===== src/rtl/lc3b_types.sv =====
// lc3b_types: shared lc3b types, including the cache-line and line-arbiter definitions
package lc3b_types;
  typedef logic [15:0] lc3b_word;
  typedef logic [127:0] lc3b_c_line;
  typedef enum logic [1:0] {ARB_IDLE, ARB_GRANT_I, ARB_GRANT_D} lc3b_arb_state;
  typedef enum logic {CLIENT_I, CLIENT_D} lc3b_arb_client;
  function automatic lc3b_arb_client arb_pick(input logic i_req, input logic d_req,
                                              input lc3b_arb_client last, input logic rr);
    return (d_req && !(i_req && rr && last == CLIENT_D)) ? CLIENT_D : CLIENT_I;
  endfunction
endpackage


===== src/rtl/mem_arbiter.sv =====
// mem_arbiter: serializes I/D line requests onto one L2 port; MEM_ARBITER_RR_EN selects round-robin over fixed D priority
module mem_arbiter
  import lc3b_types::*;
#(
  parameter int ADDR_W = 16,
  parameter int LINE_W = 128
) (
  input  logic              clk,
  input  logic              rst,
  input  logic [ADDR_W-1:0] i_address,
  input  logic              i_read,
  output logic [LINE_W-1:0] i_rdata,
  output logic              i_resp,
  input  logic [ADDR_W-1:0] d_address,
  input  logic              d_read,
  input  logic              d_write,
  input  logic [LINE_W-1:0] d_wdata,
  output logic [LINE_W-1:0] d_rdata,
  output logic              d_resp,
  output logic [ADDR_W-1:0] l2_address,
  output logic              l2_read,
  output logic              l2_write,
  output logic [LINE_W-1:0] l2_wdata,
  input  logic [LINE_W-1:0] l2_rdata,
  input  logic              l2_resp
);
`ifdef MEM_ARBITER_RR_EN
  localparam logic RR_EN = 1'b1;
`else
  localparam logic RR_EN = 1'b0;
`endif
  lc3b_arb_state state, state_n;
  lc3b_arb_client rr_last, pick;
  logic d_req, grant, done;
  assign d_req = d_read | d_write;
  assign pick = arb_pick(i_read, d_req, rr_last, RR_EN);
  assign grant = (state == ARB_IDLE) && (i_read || d_req);
  assign done = i_resp | d_resp;
  assign i_rdata = l2_rdata;
  assign d_rdata = l2_rdata;
  // state register; reset abandons any open transaction
  always_ff @(posedge clk)
    state <= rst ? ARB_IDLE : state_n;
  // response demux to the grant owner and next-state selection
  always_comb begin
    i_resp = (state == ARB_GRANT_I) && l2_resp;
    d_resp = (state == ARB_GRANT_D) && l2_resp;
    state_n = grant ? ((pick == CLIENT_D) ? ARB_GRANT_D : ARB_GRANT_I) : done ? ARB_IDLE : state;
  end
  // L2 request bank: loaded from the winner on grant, strobes dropped on completion
  always_ff @(posedge clk)
    if (rst) begin
      l2_read <= 1'b0;
      l2_write <= 1'b0;
      l2_address <= '0;
      l2_wdata <= '0;
      rr_last <= CLIENT_I;
    end else if (grant) begin
      rr_last <= pick;
      l2_address <= (pick == CLIENT_D) ? d_address : i_address;
      l2_read <= (pick == CLIENT_D) ? ~d_write : 1'b1;
      l2_write <= (pick == CLIENT_D) && d_write;
      l2_wdata <= (pick == CLIENT_D) ? d_wdata : l2_wdata;
    end else if (done) begin
      l2_read <= 1'b0;
      l2_write <= 1'b0;
    end
endmodule


===== config.mk =====
export PLATFORM = ihp-sg13g2
export DESIGN_NAME = mem_arbiter
export DESIGN_NICKNAME = d
export VERILOG_FILES = /design/src/rtl/lc3b_types.sv /design/src/rtl/mem_arbiter.sv
export SDC_FILE = /design/constraint.sdc
export NUM_CORES = 1
export LEC_CHECK = 0
export BUFFER_PORTS_ARGS = -buffer_cell sg13g2_buf_2
export CORE_MARGIN = 35
export CORE_UTILIZATION = 47
export CTS_BUF_LIST = sg13g2_buf_4
export DETAILED_ROUTE_END_ITERATION = 10
export PLACE_DENSITY = 0.95
export SLEW_MARGIN = 20
export SYNTH_ARGS = -nofsm -noshare
export SYNTH_HDL_FRONTEND = slang
export SYNTH_SLANG_ARGS = --single-unit

===== constraint.sdc =====
create_clock -name clk -period 2.3 [get_ports clk]
set_input_delay 0.23 -clock clk [delete_from_list [all_inputs] [get_ports clk]]
set_output_delay 0.23 -clock clk [all_outputs]
set_load 0.02 [all_outputs]

# Word level (Yosys, flattened, before mapping)
# Index checks and enable logic that the tools add are counted.
# classes
addsub,0
multipliers,0
n_div,0
magnitude_cmp,0
n_eq_ne,2
n_shift,0
mux,9
n_bitwise,3
n_reduce_logical,8
# ops
op,count
16-bit two-way mux,1
2-bit two-way mux,3
1-bit two-way mux,5
1-bit logical AND,4
2-bit by 1-bit == test with 1-bit output (second input constant),1
2-bit == test (second input constant),1
2-bit zero test,1
1-bit OR,2
2-bit AND reduction,1
2-bit nonzero test,1
1-bit logical OR,1
1-bit NOT,1
# totals
regBits,148
latchBits,0
ram_bits,0
mem_bits_ro,0
in_bits,294
output_inout_bits,404
wordCells,27
memories,0

# Logic depth before layout (Yosys ltp)
# Gate-level depths: netlist of the first run.
# depth
depth_word,5
ltp_mapped,8
depth_no_buf,4

# Least setup slack after synthesis of the first run
# OpenSTA, ideal clock, no wires.
# synth_path
path_kind,input -> register
startpoint,input port d_write
endpoint,register l2_wdata[100]
setup_ps,128
arrival_ps,866
required_time_ps,2172
path_slack_ps,1306
path_stages,8
n_path_buf,4
cell_sequence,or2_1 buf_4 and2_2 buf_8 buf_16 buf_16 nand2_2 a21oi_2
# synth_via
elab_chain_cells,4
elab_cells_between_ends,5
classes_between,mux: 1; bitwise: 1; reduce/logical: 3
# synth_rtl
item,line_no,text
"start, declared",mem_arbiter.sv:16,"input logic d_write,"
1-bit OR *,mem_arbiter.sv:35,assign d_req = d_read | d_write;
1-bit logical OR,mem_arbiter.sv:37,assign grant = (state == ARB_IDLE) && (i_read || d_req);
1-bit logical AND,mem_arbiter.sv:37,
2-bit AND reduction (no source line) *,n/a,
"end signal, assigned",mem_arbiter.sv:63,l2_wdata <= (pick == CLIENT_D) ? d_wdata : l2_wdata;
"end, declared",mem_arbiter.sv:23,"output logic [LINE_W-1:0] l2_wdata,"
# Mark *: on every way between the ends. The rest lies on a longest branch, timed or not.
# A chain may end at the register's enable or synchronous reset.

# Worst setup path in the final report of the first run
# layout_path
startpoint,register state[1]
endpoint,register l2_wdata[61]
# layout_via
elab_chain_cells,3
# layout_rtl
item,line_no,text
"start, declared",mem_arbiter.sv:32,"lc3b_arb_state state, state_n;"
"start signal, assigned",mem_arbiter.sv:43,state <= rst ? ARB_IDLE : state_n;
2-bit zero test,mem_arbiter.sv:37,
1-bit logical AND,mem_arbiter.sv:37,
2-bit AND reduction (no source line),n/a,
# Every way passes these cells.

==> summary.md, run 1 <==
| Metric | Value |
|---|---|
| Status | `finished, violations left` |
| Failing checks | `max-fanout violations` |
| Cts hold-fix bufs | `88` |
| Power density over the cells | `335 nW/um^2` |
| Number of levels the H-tree was split into | `5` |
| Clock transition at the registers of the reported paths | `0.04 ns` |
| Effective utilization at floorplan | `0.485` |
| Startpoint of the lowest-slack register-to-register path | `state[1]` |
| Leakage | `913 nW` |
| Relative area change from synthesis to final layout | `27.3%` |
| Clock latency on the worst-skew pair | `0.40 ns` |
| Final setup violating endpoints | `0` |
| Pin count of the biggest net entering global routing | `17` |
| Post-CTS setup buffer count | `0` |
| Final period demand of the worst path | `1.51 ns` |
| Setup repair after global routing missed its margin | `false` |
| List of most frequent post-synthesis cells | `buf_1, nand2_1, dfrbpq_1` |
| Placed insts | `1158` |
| Hold Crit Start | `d_wdata[121]` |
| Buffer type at the clock tree root | `buf_4` |
| TritonCTS clock tree | `built` |
| Max_cap viols | `0` |
| Total Routed Length | `52700 microns` |
| Path depth of the worst reg2reg path | `7` |
| Maximum fanout along the worst path | `8` |
| Worst setup EP type | `flop` |
| Flip-flop cell with the highest count after synthesis | `dfrbpq_1` |
| Number of max-slew violations in the final report | `0` |
| Fraction of the cycle the final worst path needs | `0.655` |
| Count of inserted antenna diode cells | `0` |
| Die Width | `249 microns` |
| Data arrival time of the critical path | `1.76 ns` |
| Standard-cell rows | `46` |
| Maximum achievable frequency | `0.664 GHz` |
| Grt total ovfl | `0` |
| CTS Buffer Depth | `3` |
| Number of synthesis warnings | `1` |
| Area share of the largest cell type after synthesis | `0.480` |
| DR WL/cell | `39.5 microns` |
| Class of the tightest hold or removal check | `in2reg` |
| Total number of vias | `7637` |
| Via/cell ratio | `5.72` |
| Type of origin of the critical path | `flop` |
| Netlist cell types | `25` |
| Average cell area after synthesis | `16.2 sq um` |
| Initial DRC count | `538` |
| Post-synthesis register bit count | `148` |
| Maximum vdd ir drop | `5.68 mV` |
| Pins over their fanout limit | `1` |
| Slew @ Worst Pin | `0.269 ns` |
| Count of buffers inserted at the top-level ports | `313` |
| Hpwl dp | `38700 microns` |
| Final hold violation count | `0` |
| Max Clock Skew | `0.0148 ns` |
| TritonCTS buffer count | `49` |
| Number of antenna violations at the first check in global routing | `0` |
| Cell with the most instances after synthesis | `buf_1` |
| Capturing point of the worst reg2reg path | `l2_wdata[61]` |
| I/O pins | `698` |
| Number of tapcells | `0` |
| Sink Count | `148` |
| Post-synth design cell area | `15100 sq um` |
| Die area | `62200 sq um` |
| WL Metal2 | `25800 microns` |
| Metal4 routed WL | `3320 microns` |
| Pre-Repair DR Iteration Count | `5` |
| Sequential fraction of the synthesis area | `0.480` |
| Die height | `249 microns` |
| Hold Path Stages | `3` |
| Final setup TNS | `0 ns` |
| Hold Path Sink | `l2_wdata[121]` |
| Residual antenna-violating net count after detailed routing | `0` |
| Number of global-route vias before repair | `7652` |
| Instance count of the mapped netlist | `933` |
| Fin cells | `1335` |
| Area of the placeable core | `31100 sq um` |
| WP data required | `2.55 ns` |
| Filler Cell Count | `1460` |
| Relative slew slack | `0.893` |
| Number of nets at the end of the flow | `1619` |
| Dominant cells by area after synthesis | `dfrbpq_1, buf_1, a21oi_2` |
| Largest area contributor in the synthesized netlist | `dfrbpq_1` |
| Minimum setup slack among reg-to-reg paths | `0.79 ns` |
| DRC violations left | `0` |
| Kind of critical path | `reg2reg` |
| First-pass GRT wire length | `68100 microns` |
| Cells resized by post-CTS repair | `0` |
| Combined global-route utilization of all metal layers | `0.102` |
| Placer congestion estimate | `0.628` |
| Share of cells above drive strength 1 | `0.427` |
| Routed wire length on Metal3 | `23600 microns` |
[state kept, by name, indices dropped and copies added (netlist names)]
signal,flops
l2_wdata,128
l2_write,1
l2_address,16
state,2
l2_read,1
[power by group]
group / switching, W / total (W) / internal [W]
combinational: 0.000664 / 0.00113 / 0.000464
sequential: 0.0000824 / 0.00382 / 0.00374
clock: 0.000701 / 0.00150 / 0.000794
[worst max-delay path: stages, from the launching register on]
cell and delay, ns:
dfrbpq_1 0.25, nor2_2 0.11, nand2_2 0.10, buf_1 0.18
buf_1 0.20, buf_1 0.23, nand2_1 0.18, a21oi_2 0.12
[worst max path at each step]
stage | startpoint | endpoint | slack (ns) | cells past startpoint
after floorplan | d_write | l2_wdata[100] | 1.31 | 8
final | state[1] | l2_wdata[61] | 0.79 | 7
after CTS | state[1] | l2_wdata[73] | 0.85 | 6
after global routing | state[1] | l2_wdata[61] | 0.70 | 7
after detailed placement | d_write | l2_wdata[45] | 0.76 | 8
after global placement | d_write | l2_wdata[68] | 0.85 | 7
[layout make-up]
class / instances / area (sq um) / area share
clock buffers: 49 / 711 / 0.0370
inverters: 3 / 16.3 / 0.000849
multi-input cells: 471 / 4820 / 0.251
clock inverters: 12 / 65.3 / 0.00340
tie cells: 148 / 1070 / 0.0559
flip-flops and latches: 148 / 7250 / 0.377
repair buffers: 504 / 5290 / 0.275
[cell usage in the layout, fill, tap and decap left out, drive strengths merged]
master,instances
nand2b,1
nand3b,3
a221oi,1
nor2b,1
dfrbpq,148
and2,1
nor2,35
nor3,18
a21oi,131
mux2,16
nand3,1
nand2,259
tiehi,148
or2,1
dlygate4sd3,116
buf,437
or3,1
o21ai,2
inv,15
[routing by layer]
metal,vias up,share of wire,GRT usage
Metal3,417,0.45,0.167
Metal4,0,0.063,0.0134
Metal5,-,0,0
Metal2,3743,0.49,0.237
Metal1,3477,-,-
[kinds of logic after synthesis]
logic type	count (synthesis)	synth area share
DFF	148	0.480
AOI/OAI and AO/OA	134	0.117
muxes	16	0.0192
and+or+nand+nor	321	0.183
other	1	0.000480
buffers and inverters	313	0.201
[metrics by stage]
stage	hold WS (ns)	instance area, sq um	utilization	power [W]	setup WS [ns]
6_report	0.0224	19200	0.618	0.00645	0.794
5_1_grt	0.00291	19200	0.618	0.00668	0.702
4_1_cts	0.000336	18800	0.603	0.00637	0.854
3_5_place_dp	0.291	16600	0.532	0.00481	0.757
3_3_place_gp	0.286	16600	0.532	0.00478	0.847
2_1_floorplan	0.329	16200	-	0.00476	1.31
Power figures use the tool's default switching activity.
==> run 2: changes to the inputs <==
CORE_UTILIZATION = 39   (was 47)
PLACE_DENSITY = 0.85   (was 0.95)
clock period = 1.27 ns   (was 2.3 ns; I/O delays follow)
==> summary.md, run 2 (synthesis gave the netlist of run 1 again) <==
| Metric | Value |
|---|---|
| Status | `finished, violations left` |
| Failing checks | `max-fanout violations` |
| Share of cells above drive strength 1 | `0.441` |
| Class of the tightest hold or removal check | `in2reg` |
| CTS Buffer Depth | `3` |
| Area of the placeable core | `37900 sq um` |
| Final period demand of the worst path | `1.19 ns` |
| Final setup violating endpoints | `0` |
| Die Width | `267 microns` |
| Final Hold Slack | `0.0486 ns` |
| Routed wire length on Metal3 | `22800 microns` |
| TritonCTS clock tree | `built` |
| Library cell contributing the largest single delay on the critical path | `dlygate4sd3_1` |
| Maximum achievable frequency | `0.842 GHz` |
| Commonest cells after routing, fill and taps aside | `buf_2, nand2_1, dfrbpq_1, tiehi, dlygate4sd3_1` |
| Power density over the cells | `593 nW/um^2` |
| Clock latency on the worst-skew pair | `0.39 ns` |
| Endpoint of the worst setup timing path | `l2_wdata[48]` |
| Placed insts | `1163` |
| Initial DRC count | `446` |
| Buffer type at the clock tree root | `buf_4` |
| Slew @ Worst Pin | `0.352 ns` |
| Leakage | `1300 nW` |
| Minimum setup slack among reg-to-reg paths | `0.08 ns` |
| Fraction of the cycle the final worst path needs | `0.935` |
| Power Total | `0.0118 W` |
| Number of levels the H-tree was split into | `5` |
| Max Clock Skew | `0.0183 ns` |
| Relative slew slack | `0.860` |
| Via/cell ratio | `5.38` |
| Filler Cell Count | `2058` |
| Relative area change from synthesis to final layout | `31.1%` |
| Die area | `71200 sq um` |
| Total Routed Length | `49700 microns` |
| DR WL/cell | `36.5 microns` |
| Final hold violation count | `0` |
| Hold Path Stages | `4` |
| Top reg by flops | `l2_wdata` |
| Pre-Repair DR Iteration Count | `5` |
| Effective utilization at floorplan | `0.398` |
| Regs by FF count | `l2_wdata x128, l2_address x16, state x2` |
| Residual antenna-violating net count after detailed routing | `0` |
| Number of tapcells | `0` |
| Hpwl dp | `37300 microns` |
| Delay of the slowest critical-path stage | `0.36 ns` |
| Kind of critical path | `in2reg` |
| Number of nets at the end of the flow | `1646` |
| WL Metal2 | `24600 microns` |
| Pin count of the biggest net entering global routing | `17` |
| Commonest non-fill, non-tap cell in the layout | `buf_2` |
| Type of origin of the critical path | `primary input` |
| Final setup TNS | `0 ns` |
| TritonCTS buffer count | `49` |
| Uppermost routed layer | `Metal5` |
| Flip-flop count of the largest register after layout | `128` |
| Count of inserted antenna diode cells | `0` |
| Cells along the critical path | `dlygate4sd3_1 > buf_2 > or2_1 > nand2_2 > buf_8 > buf_8 > buf_1 > nand2_1 > a21oi_2` |
| Number of antenna violations at the first check in global routing | `0` |
| Maximum fanout along the worst path | `8` |
| Timing startpoint of the critical path | `d_write` |
| Combined global-route utilization of all metal layers | `0.0872` |
| Crit path top cell by count | `buf_8` |
| Setup repair after global routing missed its margin | `false` |
| I/O pins | `698` |
| Max_cap viols | `0` |
| Startpoint of the lowest-slack register-to-register path | `state[1]` |
| Metal4 routed WL | `2240 microns` |
| Die height | `267 microns` |
| Count of buffers inserted at the top-level ports | `313` |
| Standard-cell rows | `51` |
| Total number of vias | `7327` |
| Sink Count | `148` |
| Fin cells | `1362` |
| Worst setup EP type | `flop` |
| Path depth of the worst reg2reg path | `7` |
| DRC violations left | `0` |
| Pins over their fanout limit | `1` |
| Number of global-route vias before repair | `7865` |
| Maximum vdd ir drop | `10.0 mV` |
| Capturing point of the worst reg2reg path | `l2_wdata[45]` |
| WP data required | `1.52 ns` |
| Grt total ovfl | `0` |
| Number of max-slew violations in the final report | `0` |
| First-pass GRT wire length | `68100 microns` |
| Clock transition at the registers of the reported paths | `0.04 ns` |
| Data arrival time of the critical path | `1.44 ns` |
| Placer congestion estimate | `0.624` |
## run 2: cell count changes in the layout (fill, tap and decap cells not counted)
cell / before / now
buf_1: 70 / 48
buf_2: 317 / 335
dlygate4sd3_1: 116 / 134
buf_8: 0 / 11
buf_4: 50 / 52
## run 2: timing repair
item                                   4_1_cts  5_1_grt
hold buffers                               132        2
setup endpoints to repair                    0        4
setup buffers                                0        4
endpoints found under the hold margin      131        1
resized for setup                            0        2
## run 2: power breakdown
group | internal [W] | total [W] | switching (W)
Combinational | 0.000956 | 0.00214 | 0.00119
Clock | 0.00144 | 0.00270 | 0.00127
Sequential | 0.00678 | 0.00691 | 0.000138
## run 2: layout make-up
| cell class | instances | area [sq um] | share of cell area |
|---|---|---|---|
| sequential | 148 | 7250 | 0.366 |
| inverter | 3 | 16.3 | 0.000824 |
| clock buffer | 49 | 711 | 0.0359 |
| timing repair buffer | 531 | 5880 | 0.297 |
| clock inverter | 12 | 65.3 | 0.00330 |
| tie | 148 | 1070 | 0.0542 |
| multi-input combinational | 471 | 4820 | 0.243 |
## run 2: worst min path at each step
| stage | start | to |
|---|---|---|
| after global routing | i_address[7] | l2_address[7] |
| after floorplan | d_wdata[100] | l2_wdata[100] |
| after global placement | l2_rdata[30] | d_rdata[30] |
| final | i_address[3] | l2_address[3] |
| after detailed placement | l2_rdata[30] | d_rdata[30] |
| after CTS | d_address[3] | l2_address[3] |
## run 2: layer usage
layer,GRT usage,vias up
Metal5,0.000380,-
Metal4,0.00960,2
Metal3,0.146,302
Metal2,0.199,3496
Metal1,-,3527
## run 2: per-stage QoR
stage | util | cell area (sq um) | setup slack [ns]
2_1_floorplan | - | 16200 | 0.290
3_3_place_gp | 0.443 | 16800 | 0.137
3_5_place_dp | 0.443 | 16800 | 0.109
4_1_cts | 0.521 | 19700 | 0.0832
5_1_grt | 0.522 | 19800 | 0.0117
6_report | 0.522 | 19800 | 0.0819
## run 2: worst max-delay path: cells and delay by family
kind | cells | cell delay, ns
and+or+nand+nor | 3 | 0.40
AOI/OAI and AO/OA | 1 | 0.11
buffers and inverters | 5 | 0.80
==> run 3: changes to the inputs <==
--- a/config.mk
+++ b/config.mk
@@ -9,6 +9,6 @@
 export CORE_MARGIN = 35
-export CORE_UTILIZATION = 39
+export CORE_UTILIZATION = 47
 export CTS_BUF_LIST = sg13g2_buf_4
 export DETAILED_ROUTE_END_ITERATION = 10
-export PLACE_DENSITY = 0.85
+export PLACE_DENSITY = 0.95
 export SLEW_MARGIN = 20
==> constraint.sdc (replaced) <==
create_clock -name clk -period 1.5 [get_ports clk]
set_input_delay 0.3 -clock clk [delete_from_list [all_inputs] [get_ports clk]]
set_output_delay 0.3 -clock clk [all_outputs]
set_load 0.02 [all_outputs]
==> summary.md, run 3 (synthesis gave the netlist of run 1 again) <==
| Metric | Value |
|---|---|
| Power density over the cells | `547 nW/um^2` |
| Relative area change from synthesis to final layout | `17.2%` |
| Cells resized by post-CTS repair | `0` |
| Initial DRC count | `382` |
| Worst setup EP type | `output port` |
| Relative slew slack | `0.900` |
| Pins over their fanout limit | `1` |
| Placer congestion estimate | `0.633` |
| Type of origin of the critical path | `flop` |
| Data arrival time of the critical path | `0.99 ns` |
| TritonCTS clock tree | `built` |
| Status | `finished, violations left` |
| Residual antenna-violating net count after detailed routing | `0` |
| Failing checks | `max-fanout violations` |
| Startpoint of the lowest-slack register-to-register path | `state[1]` |
| Pin count of the biggest net entering global routing | `17` |
| Final period demand of the worst path | `1.29 ns` |
| Fraction of the core area covered by cells at the end of the flow | `0.569` |
| Capturing point of the worst reg2reg path | `l2_wdata[36]` |
| I/O pins | `698` |
| TritonCTS buffer count | `49` |
| Number of max-slew violations in the final report | `0` |
| Minimum setup slack among reg-to-reg paths | `0.27 ns` |
| Cts hold-fix bufs | `0` |
| Clock latency on the worst-skew pair | `0.39 ns` |
| Maximum achievable frequency | `0.775 GHz` |
| Max Clock Skew | `0.00776 ns` |
| CTS Buffer Depth | `3` |
| Die area | `62200 sq um` |
| Area of the placeable core | `31100 sq um` |
| Power Total | `0.00969 W` |
| Leakage | `961 nW` |
| Combined global-route utilization of all metal layers | `0.0914` |
| Path depth of the worst reg2reg path | `7` |
| Via/cell ratio | `5.23` |
| WP data required | `1.20 ns` |
| Number of global-route vias before repair | `7136` |
| Grt total ovfl | `0` |
| Kind of critical path | `reg2out` |
| Fin cells | `1231` |
| Number of tapcells | `0` |
| Slew @ Worst Pin | `0.250 ns` |
| Total number of vias | `6441` |
| Hpwl dp | `39000 microns` |
| Die Width | `249 microns` |
| Max_cap viols | `0` |
| Fraction of the cycle the final worst path needs | `0.860` |
| Final hold violation count | `0` |
| Number of antenna violations at the first check in global routing | `0` |
| Standard-cell rows | `46` |
| Filler Cell Count | `1673` |
| Number of levels the H-tree was split into | `5` |
| Commonest non-fill, non-tap cell in the layout | `buf_2` |
| Clock transition at the registers of the reported paths | `0.04 ns` |
| DRC violations left | `0` |
| Die height | `249 microns` |
| Number of nets at the end of the flow | `1515` |
| Top reg by flops | `l2_wdata` |
| First-pass GRT wire length | `61300 microns` |
| Regs by FF count | `l2_wdata x128, l2_address x16, state x2` |
| Commonest cells after routing, fill and taps aside | `buf_2, nand2_1, dfrbpq_1, tiehi, nand2_2` |
| Hold Crit Start | `d_wdata[62]` |
| Placed insts | `1170` |
| Pre-Repair DR Iteration Count | `4` |
| Final setup TNS | `0 ns` |
| Count of buffers inserted at the top-level ports | `313` |
| Maximum vdd ir drop | `11.6 mV` |
| Sink Count | `148` |
| DR WL/cell | `36.5 microns` |
| Share of cells above drive strength 1 | `0.493` |
| Count of inserted antenna diode cells | `0` |
| Flip-flop count of the largest register after layout | `128` |
| Final setup violating endpoints | `0` |
| Buffer type at the clock tree root | `buf_4` |
| Hold Path Sink | `l2_wdata[62]` |
| Total Routed Length | `45000 microns` |
| Class of the tightest hold or removal check | `in2reg` |
| Post-CTS setup buffer count | `0` |
| Effective utilization at floorplan | `0.485` |
| Setup repair after global routing missed its margin | `false` |
| Maximum fanout along the worst path | `6` |
| Hold Path Stages | `3` |
run 3: worst max path at each step:
stage	start	depth (start not counted)	endpoint	slack, ns
detailed placement	d_write	7	l2_address[14]	0.14
global route	state[1]	3	d_resp	0.12
CTS	state[1]	3	d_resp	0.18
floorplan	d_write	8	l2_wdata[100]	0.44
global placement	d_write	8	l2_wdata[23]	0.22
finish	state[1]	3	d_resp	0.21
run 3: final cells by class:
class | instances | area, sq um | area share
multi-input combinational | 471 | 4820 | 0.272
tie | 148 | 1070 | 0.0607
timing repair buffer | 400 | 3770 | 0.213
clock inverter | 12 | 65.3 | 0.00369
clock buffer | 49 | 711 | 0.0402
sequential | 148 | 7250 | 0.410
inverter | 3 | 16.3 | 0.000922
run 3: layer usage:
layer	global-route usage	up-vias	routed length (microns)
Metal1	-	3264	-
Metal2	0.198	3002	21200
Metal3	0.162	175	22300
Metal4	0.00906	0	1500
Metal5	0	-	0
run 3: metrics by stage:
| step | instance area [sq um] | worst slack (ns) | hold slack [ns] |
|---|---|---|---|
| 2_1_floorplan | 16200 | 0.436 | 0.335 |
| 3_3_place_gp | 16900 | 0.223 | 0.285 |
| 3_5_place_dp | 16900 | 0.142 | 0.289 |
| 4_1_cts | 17700 | 0.179 | 0.0489 |
| 5_1_grt | 17700 | 0.118 | 0.0236 |
| 6_report | 17700 | 0.210 | 0.0719 |
run 3: critical path, stage by stage, from the launching register on:
cell,delay (ns)
dfrbpq_1,0.25
nand3b_1,0.19
inv_1,0.06
buf_2,0.11
run 3: power breakdown:
group	switching (W)	total (W)	internal (W)
clock	0.00105	0.00227	0.00122
sequential	0.000111	0.00585	0.00574
combinational	0.000935	0.00158	0.000640
